$ cat src/rtl/program_loader_if.sv
// Byte-stream input and instruction-memory write bus of the program loader.
// master = stream source / memory side, slave = loader.
interface program_loader_if;
    logic        in_valid;
    logic [7:0]  in_data;
    logic        in_ready;
    logic        im_we;
    logic [15:0] im_addr;
    logic [31:0] im_wdata;

    modport master (
        output in_valid, in_data,
        input  in_ready, im_we, im_addr, im_wdata
    );

    modport slave (
        input  in_valid, in_data,
        output in_ready, im_we, im_addr, im_wdata
    );
endinterface

$ cat src/rtl/program_loader.sv
// Fills instruction memory from a length/payload/XOR-checksum byte stream; CPU released only on a good image.
// One-cycle write strobe after each 4th payload byte (5 cycles/word peak); in_ready drops in WRITE and idle states.
module program_loader #(
    parameter logic [15:0] BASE_ADDR = 16'h0000,
    parameter int          MAX_WORDS = 1024
) (
    input  logic            clk,
    input  logic            reset,
    input  logic            start,
    program_loader_if.slave bus,
    output logic            cpu_reset,
    output logic            busy,
    output logic            done,
    output logic            err
);
    typedef enum logic [2:0] {
        S_IDLE, S_LEN_HI, S_LEN_LO, S_DATA, S_WRITE, S_CHECK, S_DONE, S_ERROR
    } state_t;

    localparam logic [16:0] MAX_W = 17'(MAX_WORDS);

    state_t      state;
    state_t      state_nxt;
    logic [7:0]  len_hi;
    logic [15:0] len;
    logic [15:0] count;
    logic [15:0] addr;
    logic [31:0] word;
    logic [1:0]  byte_idx;
    logic [7:0]  csum;
    logic        rdy;
    logic        xfer;
    logic        launch;
    logic [15:0] len_now;

    assign rdy     = (state == S_LEN_HI) || (state == S_LEN_LO) ||
                     (state == S_DATA)   || (state == S_CHECK);
    assign xfer    = bus.in_valid & rdy;
    assign launch  = start & ((state == S_IDLE) || (state == S_DONE) || (state == S_ERROR));
    assign len_now = {len_hi, bus.in_data};

    assign bus.in_ready = rdy;
    assign bus.im_we    = (state == S_WRITE);
    assign bus.im_addr  = addr;
    assign bus.im_wdata = word;

    always_ff @(posedge clk) begin
        if (!reset) begin
            state <= S_IDLE;
        end else begin
            state <= state_nxt;
        end
    end

    always_comb begin
        state_nxt = state;
        cpu_reset = 1'b1;
        busy      = 1'b1;
        done      = 1'b0;
        err       = 1'b0;
        case (state)
            S_IDLE: begin
                busy = 1'b0;
                if (start) state_nxt = S_LEN_HI;
            end
            S_LEN_HI: begin
                if (xfer) state_nxt = S_LEN_LO;
            end
            S_LEN_LO: begin
                if (xfer) begin
                    if (len_now == 16'd0)               state_nxt = S_CHECK;
                    else if ({1'b0, len_now} > MAX_W)   state_nxt = S_ERROR;
                    else                                state_nxt = S_DATA;
                end
            end
            S_DATA: begin
                if (xfer && (byte_idx == 2'd3)) state_nxt = S_WRITE;
            end
            S_WRITE: begin
                // count still holds the words written before this one
                if ((count + 16'd1) == len) state_nxt = S_CHECK;
                else                        state_nxt = S_DATA;
            end
            S_CHECK: begin
                if (xfer) state_nxt = (bus.in_data == csum) ? S_DONE : S_ERROR;
            end
            S_DONE: begin
                busy      = 1'b0;
                done      = 1'b1;
                cpu_reset = 1'b0;
                if (start) state_nxt = S_LEN_HI;
            end
            S_ERROR: begin
                busy = 1'b0;
                err  = 1'b1;
                if (start) state_nxt = S_LEN_HI;
            end
            default: state_nxt = S_IDLE;
        endcase
    end

    always_ff @(posedge clk) begin
        if (!reset) begin
            len_hi   <= 8'd0;
            len      <= 16'd0;
            count    <= 16'd0;
            addr     <= BASE_ADDR;
            word     <= 32'd0;
            byte_idx <= 2'd0;
            csum     <= 8'd0;
        end else if (launch) begin
            count    <= 16'd0;
            addr     <= BASE_ADDR;
            byte_idx <= 2'd0;
            csum     <= 8'd0;
        end else begin
            case (state)
                S_LEN_HI: if (xfer) len_hi <= bus.in_data;
                S_LEN_LO: if (xfer) len <= len_now;
                S_DATA: begin
                    if (xfer) begin
                        word     <= {word[23:0], bus.in_data};
                        csum     <= csum ^ bus.in_data;
                        byte_idx <= byte_idx + 2'd1;
                    end
                end
                S_WRITE: begin
                    addr  <= addr + 16'd4;
                    count <= count + 16'd1;
                end
                default: ;
            endcase
        end
    end
endmodule

$ cat src/flat_wrapper.sv
// flat-port wrapper written by rule: the top's interface ports become plain ports
module program_loader_flat 
#(
    parameter logic [15:0] BASE_ADDR = 16'h0000,
    parameter int          MAX_WORDS = 1024
)
  (clk, reset, start, cpu_reset, busy, done, err, bus_in_valid, bus_in_data, bus_in_ready, bus_im_we, bus_im_addr, bus_im_wdata);
  program_loader_if bus_i ();
  input  logic clk;
  input  logic reset;
  input  logic start;
  output logic cpu_reset;
  output logic busy;
  output logic done;
  output logic err;
  input wire logic [$bits(bus_i.in_valid)-1:0] bus_in_valid;
  input wire logic [$bits(bus_i.in_data)-1:0] bus_in_data;
  output wire logic [$bits(bus_i.in_ready)-1:0] bus_in_ready;
  output wire logic [$bits(bus_i.im_we)-1:0] bus_im_we;
  output wire logic [$bits(bus_i.im_addr)-1:0] bus_im_addr;
  output wire logic [$bits(bus_i.im_wdata)-1:0] bus_im_wdata;
  assign bus_i.in_valid = bus_in_valid;
  assign bus_i.in_data = bus_in_data;
  assign bus_in_ready = bus_i.in_ready;
  assign bus_im_we = bus_i.im_we;
  assign bus_im_addr = bus_i.im_addr;
  assign bus_im_wdata = bus_i.im_wdata;
  program_loader #(.BASE_ADDR(BASE_ADDR), .MAX_WORDS(MAX_WORDS)) u_core (.clk(clk), .reset(reset), .start(start), .bus(bus_i), .cpu_reset(cpu_reset), .busy(busy), .done(done), .err(err));
endmodule
$ cat config.mk
export PLATFORM = asap7
export DESIGN_NAME = program_loader_flat
export DESIGN_NICKNAME = d
export VERILOG_FILES = /design/src/rtl/program_loader_if.sv /design/src/rtl/program_loader.sv /design/src/flat_wrapper.sv
export SDC_FILE = /design/constraint.sdc
export NUM_CORES = 1
export LEC_CHECK = 0
export ABC_AREA = 1
export BUFFER_PORTS_ARGS = -buffer_cell BUFx2_ASAP7_75t_R
export CAP_MARGIN = 15
export CORE_MARGIN = 0.75
export CORE_UTILIZATION = 65
export CORNER = TC
export CTS_BUF_LIST = BUFx8_ASAP7_75t_R
export DETAILED_ROUTE_END_ITERATION = 8
export PLACE_DENSITY = 0.89
export SYNTH_ARGS = -nofsm -noshare
export SYNTH_HDL_FRONTEND = slang
export SYNTH_SLANG_ARGS = --single-unit
$ cat constraint.sdc
# times in ps, capacitances in fF
create_clock -name clk -period 862 [get_ports clk]
set_input_delay 172.4 -clock clk [delete_from_list [all_inputs] [get_ports clk]]
set_output_delay 172.4 -clock clk [all_outputs]
set_load 5 [all_outputs]
Word-level counts from Yosys, hierarchy flattened --
Index checks and enable logic that the tools add are counted.
Word-level totals: bits in registers 101, RAM bits 0, memories 0, bits in latches 0, bits in read-only memories 0, output and inout bits 54
Cells by class: divide/modulo/power cells 0, shift-type cells 0, equal/unequal tests 15, multiply operators 0, $lt $le $gt $ge 1, bitwise operators 5, reductions and logical operators 15, add/subtract/negate cells 3, mux-type cells 14
Operators by type and width (number):
- $mux 3 | 8
- $pmux 3 s6 | 1
- $add 16x1->16 const B | 1
- $add 16x3->16 const B | 1
- $eq 16x16->1 | 1
- $gt 16x11->1 const B | 1
- $logic_not 16->1 | 1
- $eq 3x3->1 const B | 4
- $reduce_and 3->1 | 3
- $eq 8x8->1 | 1
- $ne 2x1->1 const B | 4
- $xor 8x8->8 | 1
- $eq 3x2->1 const B | 2
- $logic_or 1x1->1 | 5
- $mux 1 | 5
- $reduce_and 5->1 | 1
- $eq 3x1->1 const B | 1
- $logic_not 3->1 | 1
- $reduce_or 3->1 | 1
- $add 2x1->2 const B | 1
- $and 1x1->1 | 2
- $eq 2x2->1 const B | 1
- $ne 2x2->1 const B | 1
- $not 1->1 | 2
- 3 further kinds | 3

Depth between registers and ports, before layout --
Gate-level depths: netlist of run 1.
word-level depth 8, gate-level depth with buffers 13

Worst setup path after synthesis of run 1 --
OpenSTA, ideal clock, no wires.
kind register -> output, start register u_core.state[2], end output port bus_im_we, slack 521.4 ps, cell stages (with the launch flop) 6, required time 689.6 ps, arrival 168.2 ps, cell sequence DFFHQNx1 BUFx3 INVx2 AND3x1 BUFx3 BUFx10
On the way: cells in the longest elaborated chain, start to end 1
Ends and longest elaborated chain:
- start, declared | RTL line program_loader.sv:22 | state_t state;
- start signal, assigned | RTL line program_loader.sv:51 | state <= state_nxt;
- $eq 3x3->1 | RTL line program_loader.sv:43 | assign bus.im_we = (state == S_WRITE);
- end, declared | RTL line flat_wrapper.sv:19 | output wire logic [$bits(bus_i.im_we)-1:0] bus_im_we;
Every way passes these cells.

Worst setup path in the final report of run 1 --
start input port reset, end register u_core.count[10]
On the way: cells in the longest elaborated chain, start to end 2
Ends and longest elaborated chain:
- start, declared | RTL line flat_wrapper.sv:10 | input logic reset;
- $not 1->1 (no source line)
- $reduce_or 2->1 (no source line)
- end signal, assigned | RTL line program_loader.sv:129 | count <= count + 16'd1;
- end, declared | RTL line program_loader.sv:26 | logic [15:0] count;
Every way passes these cells. A chain may end at the register's enable or synchronous reset.

==> results.toml, run 1 <==
[floorplanning]
dieArea_sq_um = 149
io_pins = 66
core-area_sq_um = 113
die_x_microns = 12.2
initial_core_util_pct = 66.4
core.rowCount = 39
dieHeight_microns = 12.2

[cells_and_area]
mostFrequentLayoutCells = "99 x DFFHQNx1, 88 x INVx1, 72 x OA21x2, 63 x BUFx2, 52 x NAND2x1"
final_common_cell = "DFFHQNx1"
syn2layout_area_growth_pct = 8.72
diodes = 0
fin_cells = 717
layout-drive-gt1-share_pct = 37.2
nets = 647
fill_cells = 568

[sta]
rsz0062_at_grt = "false"
fin_tns_setup_ps = 0
hold_slack_ps = 62.8
hold_violations = 0
skew_ps = 4.10
max_freq_mhz = 1930
drv_slew = 0
slew_headroom_pct = 16.4
period_needed_ps = 519
worstMarginPinSlew_ps = 268
fin_crit_sh_pct = 60.2
finalSetupViolations = 0

[route]
wl_m3_microns = 642
wirelength_microns = 1270
dr.first_iter.drc_count = 159
wl_per_cell_microns = 1.77
vias = 4910
wl_m2_microns = 489
final_antenna_net_count = 0
drc_errors = 0
wl_m4_microns = 111
firstDrtPassIters = 3
via_per_inst = 6.85

[worst_setup_path]
crit_type = "in2reg"
crit_fanout = 58
worstSetupEndpointType = "register"
worstSetupStartpointType = "input port"
critical_path_arrival_ps = 562
required_ps = 904

[synth]
synth_top_area_cell = "DFFHQNx1"
synthDominantCellAreaShare_pct = 38.6
synth.cell_area_sq_um = 74.7
ys_seq_area_share_pct = 38.6
yosys_warnings = 1
synth.avg_cell_area_sq_um = 0.126
synth_fa_ha_area_share_pct = 0
synth_comb_area_leader = "compound AO/OA/AOI/OAI gates"
ys_seq_elements = 99
synth_cell_types = 32
synth-simple-area-share_pct = 22.1
synth_xor_xnor_area_share_pct = 6.54
netlist_instances = 592
synthTopCellsByArea = "DFFHQNx1 39%, OA21x2 9.8%, NAND2x1 6.1%"
synth-compound-area-share_pct = 24.0

[flow_run]
maxCapViolCount = 0

[clocking]
cts_hold_buf = 0
cts.path.max_buffers = 2
cts_tree = "built"
htree_num_levels = 3
cts_buffers = 9
clk_latency_ps = 57
path_clk_slew_ps = 19
cts_resized = 0
cts_setup_buffers = 0
clockRootBuffer = "BUFx8"
cts_sinks = 99

[power]
irDropWorstVdd_mv = 2.92
p_leak_nw = 78.3
powerDensity_nw_per_um2 = 5570

[global_route]
grt_overflow = 0
grt_pass1_wl_microns = 2130
grt.total_usage_pct = 10.8
grt_max_degree = 59
grt_pass1_vias = 4807

[worst_hold_path]
hold_class = "reg2reg"

[placement]
dp_hpwl_microns = 932
port_buffers = 63
place_congestion = 0.568
dp.cells = 702

[run_status]
status = "completed"
-- critical path: stages --
cell and delay (ps):
BUFx2 83, INVx1 37, AO21x1 75, INVx1 115
OA21x2 43, OA21x2 22
-- cells by family (layout without fill, tap and decap cells) --
group | Yosys count | in the layout
AO/OA/AOI/OAI | 172 | 172
other | 1 | 2
XOR/XNOR | 30 | 30
AND/OR/NAND/NOR | 168 | 168
buffers and inverters | 122 | 168
flip-flops | 99 | 99
-- stage by stage --
stage	util, %	cell area (sq um)	worst slack [ps]	power [W]
after CTS	72.1	81.2	349	0.000452
after global placement	70.3	79.1	290	0.000366
after global routing	72.1	81.2	330	0.000466
after detailed placement	70.3	79.1	285	0.000369
after floorplan	-	74.8	521	0.000351
final	72.1	81.2	343	0.000452
-- area by class of cell --
cell class              count  area (sq um)  area share [%]
clock buffers               9          1.57            1.94
clock inverters             6         0.525           0.646
inverters                  89          3.92            4.83
multi-input cells         370          39.3            48.4
flip-flops and latches     99          28.9            35.5
well taps                  78          2.27            2.80
tie cells                   2        0.0875           0.108
repair buffers             64          4.68            5.76
-- layer usage --
layer	share of wire [%]	up-vias	GRT usage, %
M7	0	-	0
M5	2.1	0	2.27
M4	8.8	38	4.17
M3	51	250	22.0
M2	39	2633	24.0
M1	-	1989	-
M6	0	0	0
-- final timing paths --
path	from	endpoint	slack, ps	cells past startpoint
min reg2reg	u_core.bus.im_addr[3]	u_core.bus.im_addr[3]	63	1
max	reset	u_core.count[10]	343	6
max reg2reg	u_core.state[0]	u_core.byte_idx[1]	380	6
min	u_core.bus.im_addr[3]	u_core.bus.im_addr[3]	63	1
-- power by group --
part           leakage, nW  switching [W]  internal, W
Clock                 2.76      0.0000493    0.0000392
Combinational         53.8      0.0000988    0.0000726
Sequential            21.8      0.0000196     0.000173
-- Yosys cell counts --
library cell and number:
TIELOx1 1, OR5x1 1, XOR2x1 3, AO22x1 1, BUFx3 3, BUFx2 29, OR2x2 1, OR3x1 5
INVx1 87, AOI21x1 14, AOI211x1 1, BUFx10 1, OA211x2 31, XNOR2x1 2, OAI21x1 11, XNOR2x2 11
AO21x1 41, NOR2x1 40, AND4x1 2, INVx2 2, DFFHQNx1 99, NAND2x1 52, NAND3x1 11, OA21x2 72
XOR2x2 14, NAND2x2 5, NOR2x2 5, AND2x2 19, OR4x1 4, AND3x1 19, NOR3x1 4, AOI22x1 1
-- state kept, by name, indices dropped and copies added, names as in the netlist --
| name | flops |
|---|---|
| u_core.bus.im_addr | 14 |
| u_core.state | 3 |
| u_core.len | 16 |
| u_core.count | 16 |
| u_core.len_hi | 8 |
| u_core.csum | 8 |
| u_core.byte_idx | 2 |
| u_core.bus.im_wdata | 32 |
(Power assumes the default switching activity.)
==> run 2, diff against run 1 <==
CORE_UTILIZATION = 61   (was 65)
PLACE_DENSITY = 0.84   (was 0.89)
clock period = 520 ps   (was 862 ps; I/O delays follow)
==> run 2 against run 1 <==
- utilization is 3.5 points lower
- sequential cell count stayed put
- worst hold slack better by 0.91 ps
- sequential share of layout area is 0.22 points lower
- cell count is 0.70% higher
- critical path type is now reg2reg
- largest cell class unchanged
==> results.toml, run 2 (same netlist as run 1, synthesis figures left out) <==
[worst_setup_path]
worstPathCellList = "AND2x2 > AO21x1 > AO21x1 > INVx1 > OA211x2"
critPathMaxStageDelay_ps = 108
crit_buf_inv = 1
crit_type = "reg2reg"
rrSetupSlack_ps = 93
crit_top_cell = "AO21x1"
worstSetupEndpointType = "register"
critical_path_arrival_ps = 476
required_ps = 568
critPathTopFamily = "compound AO/OA/AOI/OAI gates"
crit_fanout = 26
slowest_stage = "INVx1"
worstSetupStartpointType = "register"

[global_route]
grt_pass1_wl_microns = 2100
grt_overflow = 0
grt.total_usage_pct = 9.81
grt_max_degree = 58
grt_pass1_vias = 4702

[clocking]
cts_sinks = 99
cts_tree = "built"
cts_setup_buffers = 0
clockRootBuffer = "BUFx8"
cts_resized = 0
htree_num_levels = 3
cts.path.max_buffers = 2
cts_buffers = 9
clk_latency_ps = 55
path_clk_slew_ps = 19
cts_hold_buf = 0

[power]
irDropWorstVdd_mv = 4.44
finalPower_w = 0.000758
powerDensity_nw_per_um2 = 9280
p_leak_nw = 79.0

[flow_run]
maxCapViolCount = 0

[floorplanning]
dieHeight_microns = 12.6
core-area_sq_um = 119
core.rowCount = 40
io_pins = 66
die_x_microns = 12.6
dieArea_sq_um = 158
initial_core_util_pct = 62.8

[sta]
rsz0062_at_grt = "false"
worstMarginPinSlew_ps = 268
setup_slack_ps = 92.6
hold_violations = 0
fin_tns_setup_ps = 0
fin_crit_sh_pct = 82.2
finalSetupViolations = 0
drv_slew = 0
slew_headroom_pct = 16.1
period_needed_ps = 427
max_freq_mhz = 2340
skew_ps = 3.47

[placement]
dp_hpwl_microns = 919
preCtsSetupSlack_ps = 102
dpl_cell_area_sq_um = 79.4
port_buffers = 63
place_congestion = 0.549

[worst_hold_path]
hold_class = "reg2reg"

[route]
wl_per_cell_microns = 1.73
via_per_inst = 6.82
drc_errors = 0
final_antenna_net_count = 0
vias = 4924
wirelength_microns = 1250
dr.first_iter.drc_count = 140
firstDrtPassIters = 4

[cells_and_area]
final_util_pct = 68.7
largest_reg_flops = 32
layout-drive-gt1-share_pct = 37.7
final_common_cell = "DFFHQNx1"
mostFrequentLayoutCells = "99 x DFFHQNx1, 87 x INVx1, 72 x OA21x2, 63 x BUFx2, 52 x NAND2x1"
nets = 649
diodes = 0
final_area_sq_um = 81.7
syn2layout_area_growth_pct = 9.39

[run_status]
status = "completed"
## run 2: worst paths after layout
kind         cells after the start               endpoint                   from
max                              5        u_core.count[5]        u_core.state[1]
min                              1  u_core.bus.im_addr[3]  u_core.bus.im_addr[3]
max reg2reg                      5        u_core.count[5]        u_core.state[1]
min reg2reg                      1  u_core.bus.im_addr[3]  u_core.bus.im_addr[3]
## run 2: layer usage
metal / global-route usage, % / wire [microns] / share of wire (%)
M3: 19.7 / 627 / 50
M6: 0 / 0 / 0
M5: 3.39 / 40 / 3.2
M4: 2.37 / 82 / 6.6
M7: 0 / 0 / 0
M2: 22.4 / 497 / 40
## run 2: final cells by class
class | instances | area (sq um)
multi-input cells | 370 | 39.3
repair buffers | 66 | 4.86
fillers | 608 | 37.3
clock inverters | 5 | 0.437
well taps | 80 | 2.33
inverters | 89 | 3.92
tie cells | 2 | 0.0875
clock buffers | 11 | 1.92
flip-flops and latches | 99 | 28.9
## run 2: metrics by stage
step	hold slack [ps]	std cells
finish	63.7	722
global route	67.6	722
CTS	64.8	722
detailed placement	64.2	706
global placement	64.5	706
floorplan	60.8	593
## run 2: report_power, final
part / internal (W) / switching (W)
Clock: 0.0000767 / 0.0000806
Combinational: 0.000121 / 0.000163
Sequential: 0.000286 / 0.0000313
==> run 3, diff against run 2 <==
CORE_UTILIZATION = 55   (was 61)
PLACE_DENSITY = 0.8   (was 0.84)
clock period = 380 ps   (was 520 ps; I/O delays follow)
==> run 3 against run 2 <==
- sequential share of layout area decreased by 0.41 points
- register-to-register slack worse by 60 ps
- worst hold slack worse by 13 ps
- clock skew increased by 0.33 ps
- die area rose by 9.6%
- sequential power rose by 36%
- clock power increased by 31%
- total power rose by 37%
- sequential cell count did not move
- design area rose by 1.2%
- non-clock buffer count grew 7
- critical path type is now reg2out
- critical endpoint is now bus_im_we
- largest power group unchanged
==> results.toml, run 3 (same netlist as run 1, synthesis figures left out) <==
[clocking]
cts.path.max_buffers = 2
clockRootBuffer = "BUFx8"
cts_sinks = 99
cts_buffers = 9
clk_latency_ps = 56
path_clk_slew_ps = 19
cts_setup_buffers = 0
cts_tree = "built"
cts_hold_buf = 0
cts_resized = 0
htree_num_levels = 3

[cells_and_area]
final_common_cell = "DFFHQNx1"
nets = 656
mostFrequentLayoutCells = "99 x DFFHQNx1, 88 x INVx1, 72 x OA21x2, 63 x BUFx2, 52 x NAND2x1"
layout-drive-gt1-share_pct = 38.2
syn2layout_area_growth_pct = 10.7
largest_reg_flops = 32
final_area_sq_um = 82.7
diodes = 0

[global_route]
grt_pass1_vias = 4647
grt.total_usage_pct = 9.08
grt_pass1_wl_microns = 2090
grt_overflow = 0
grt_max_degree = 58

[worst_setup_path]
worstSetupEndpointType = "output pin"
crit_type = "reg2out"
rr_worst_depth = 13
crit_buf_inv = 3
r2r-end = "u_core.state[1]"
slowest_stage = "DFFHQNx1"
critical_path_arrival_ps = 280
critPathMaxStageDelay_ps = 79
required_ps = 304
rrSetupSlack_ps = 33
worstSetupStartpointType = "register"
critPathTopFamily = "buffers and inverters"
critPathLaunch = "u_core.state[2]"
worstPathCellList = "INVx2 > AND3x1 > BUFx6f > BUFx2"
crit_fanout = 25
rr_startpoint = "u_core.count[1]"
path_depth = 4

[route]
via_per_inst = 6.83
drc_errors = 0
wl_m4_microns = 85
wirelength_microns = 1260
dr.first_iter.drc_count = 108
firstDrtPassIters = 2
final_antenna_net_count = 0
wl_m3_microns = 636
wl_per_cell_microns = 1.72
wl_m2_microns = 502
vias = 5003

[sta]
slew_headroom_pct = 55.7
fin_crit_sh_pct = 93.7
max_freq_mhz = 2810
rsz0062_at_grt = "false"
fin_tns_setup_ps = 0
drv_slew = 0
skew_ps = 3.80
finalSetupViolations = 0
setup_slack_ps = 23.9
period_needed_ps = 356
worstMarginPinSlew_ps = 142
hold_violations = 0

[floorplanning]
core.rowCount = 42
dieArea_sq_um = 173
core-area_sq_um = 132
initial_core_util_pct = 56.7
io_pins = 66
dieHeight_microns = 13.2
die_x_microns = 13.2

[worst_hold_path]
hold_path.startpoint = "bus_in_data[6]"
hold_depth = 2
hold_class = "in2reg"
min_to = "u_core.bus.im_wdata[6]"

[placement]
port_buffers = 63
preCtsSetupSlack_ps = 31.6
dp_hpwl_microns = 930
dpl_cell_area_sq_um = 80.3
place_congestion = 0.551

[power]
switching_share_pct = 36.9
pwr-share-seq_pct = 41.7
irDropWorstVdd_mv = 4.17
p_leak_nw = 80.4
power_switching_w = 0.000383
power_frac_clock_pct = 19.9
combPwrFrac_pct = 38.4
p_int_w = 0.000654
powerDensity_nw_per_um2 = 12500

[flow_run]
maxCapViolCount = 0

[run_status]
status = "completed"
[run 3: changes by cell type in the layout (fill, tap and decap cells not counted)]
cell | previous run | this run
INVx1 | 87 | 88
BUFx6f | 0 | 3
BUFx8 | 11 | 9
BUFx3 | 3 | 7
CKINVDCx5p33 | 0 | 1
INVx2 | 3 | 2
INVx5 | 1 | 2
[run 3: worst max path at each step]
stage | to | slack (ps)
detailed placement | u_core.state[1] | 32
finish | bus_im_we | 24
global placement | u_core.state[1] | 37
floorplan | u_core.state[1] | 41
global route | bus_im_we | 15
CTS | bus_im_we | 26
[run 3: metrics by stage]
| step | instances | power, W | hold WS [ps] | util, % |
|---|---|---|---|---|
| after floorplan | 593 | 0.000796 | 60.8 | - |
| after global placement | 717 | 0.000838 | 63.8 | 61.0 |
| after detailed placement | 717 | 0.000843 | 65.3 | 61.0 |
| after CTS | 733 | 0.00104 | 48.8 | 62.8 |
| after global routing | 733 | 0.00107 | 47.2 | 62.8 |
| final | 733 | 0.00104 | 51.0 | 62.8 |
[run 3: per-layer routing]
metal | global-route usage (%) | up-vias | share of wire, %
M2 | 20.0 | 2722 | 40
M5 | 3.25 | 0 | 2.9
M1 | - | 2010 | -
M6 | 0 | 0 | 0
M4 | 2.26 | 47 | 6.7
M7 | 0 | - | 0
M3 | 18.7 | 224 | 50
[run 3: area by class of cell]
type / instances / area (sq um)
Clock buffer: 9 / 1.57
Clock inverter: 7 / 0.846
Fill cell: 678 / 49.0
Multi-Input combinational cell: 370 / 39.3
Inverter: 89 / 3.92
Sequential cell: 99 / 28.9
Tie cell: 2 / 0.0875
Timing Repair Buffer: 73 / 5.64
Tap cell: 84 / 2.45
[run 3: power by group through the flow]
stage	Clock (W)	Sequential, W	Combinational (W)
CTS	0.000208	0.000433	0.000399
detailed placement	0	0.000445	0.000398
global placement	0	0.000445	0.000394
global route	0.000218	0.000435	0.000417
floorplan	0	0.000435	0.000361
finish	0.000206	0.000432	0.000398
[run 3: worst register-to-register path, delay by kind of cell, from the launching register on]
| kind | cells | stage delay (ps) |
|---|---|---|
| xor gates and xnor gates | 1 | 31 |
| AOI/OAI and AO/OA | 2 | 24 |
| DFF | 1 | 70 |
| and+or+nand+nor | 9 | 199 |
| buffers and inverters | 1 | 10 |
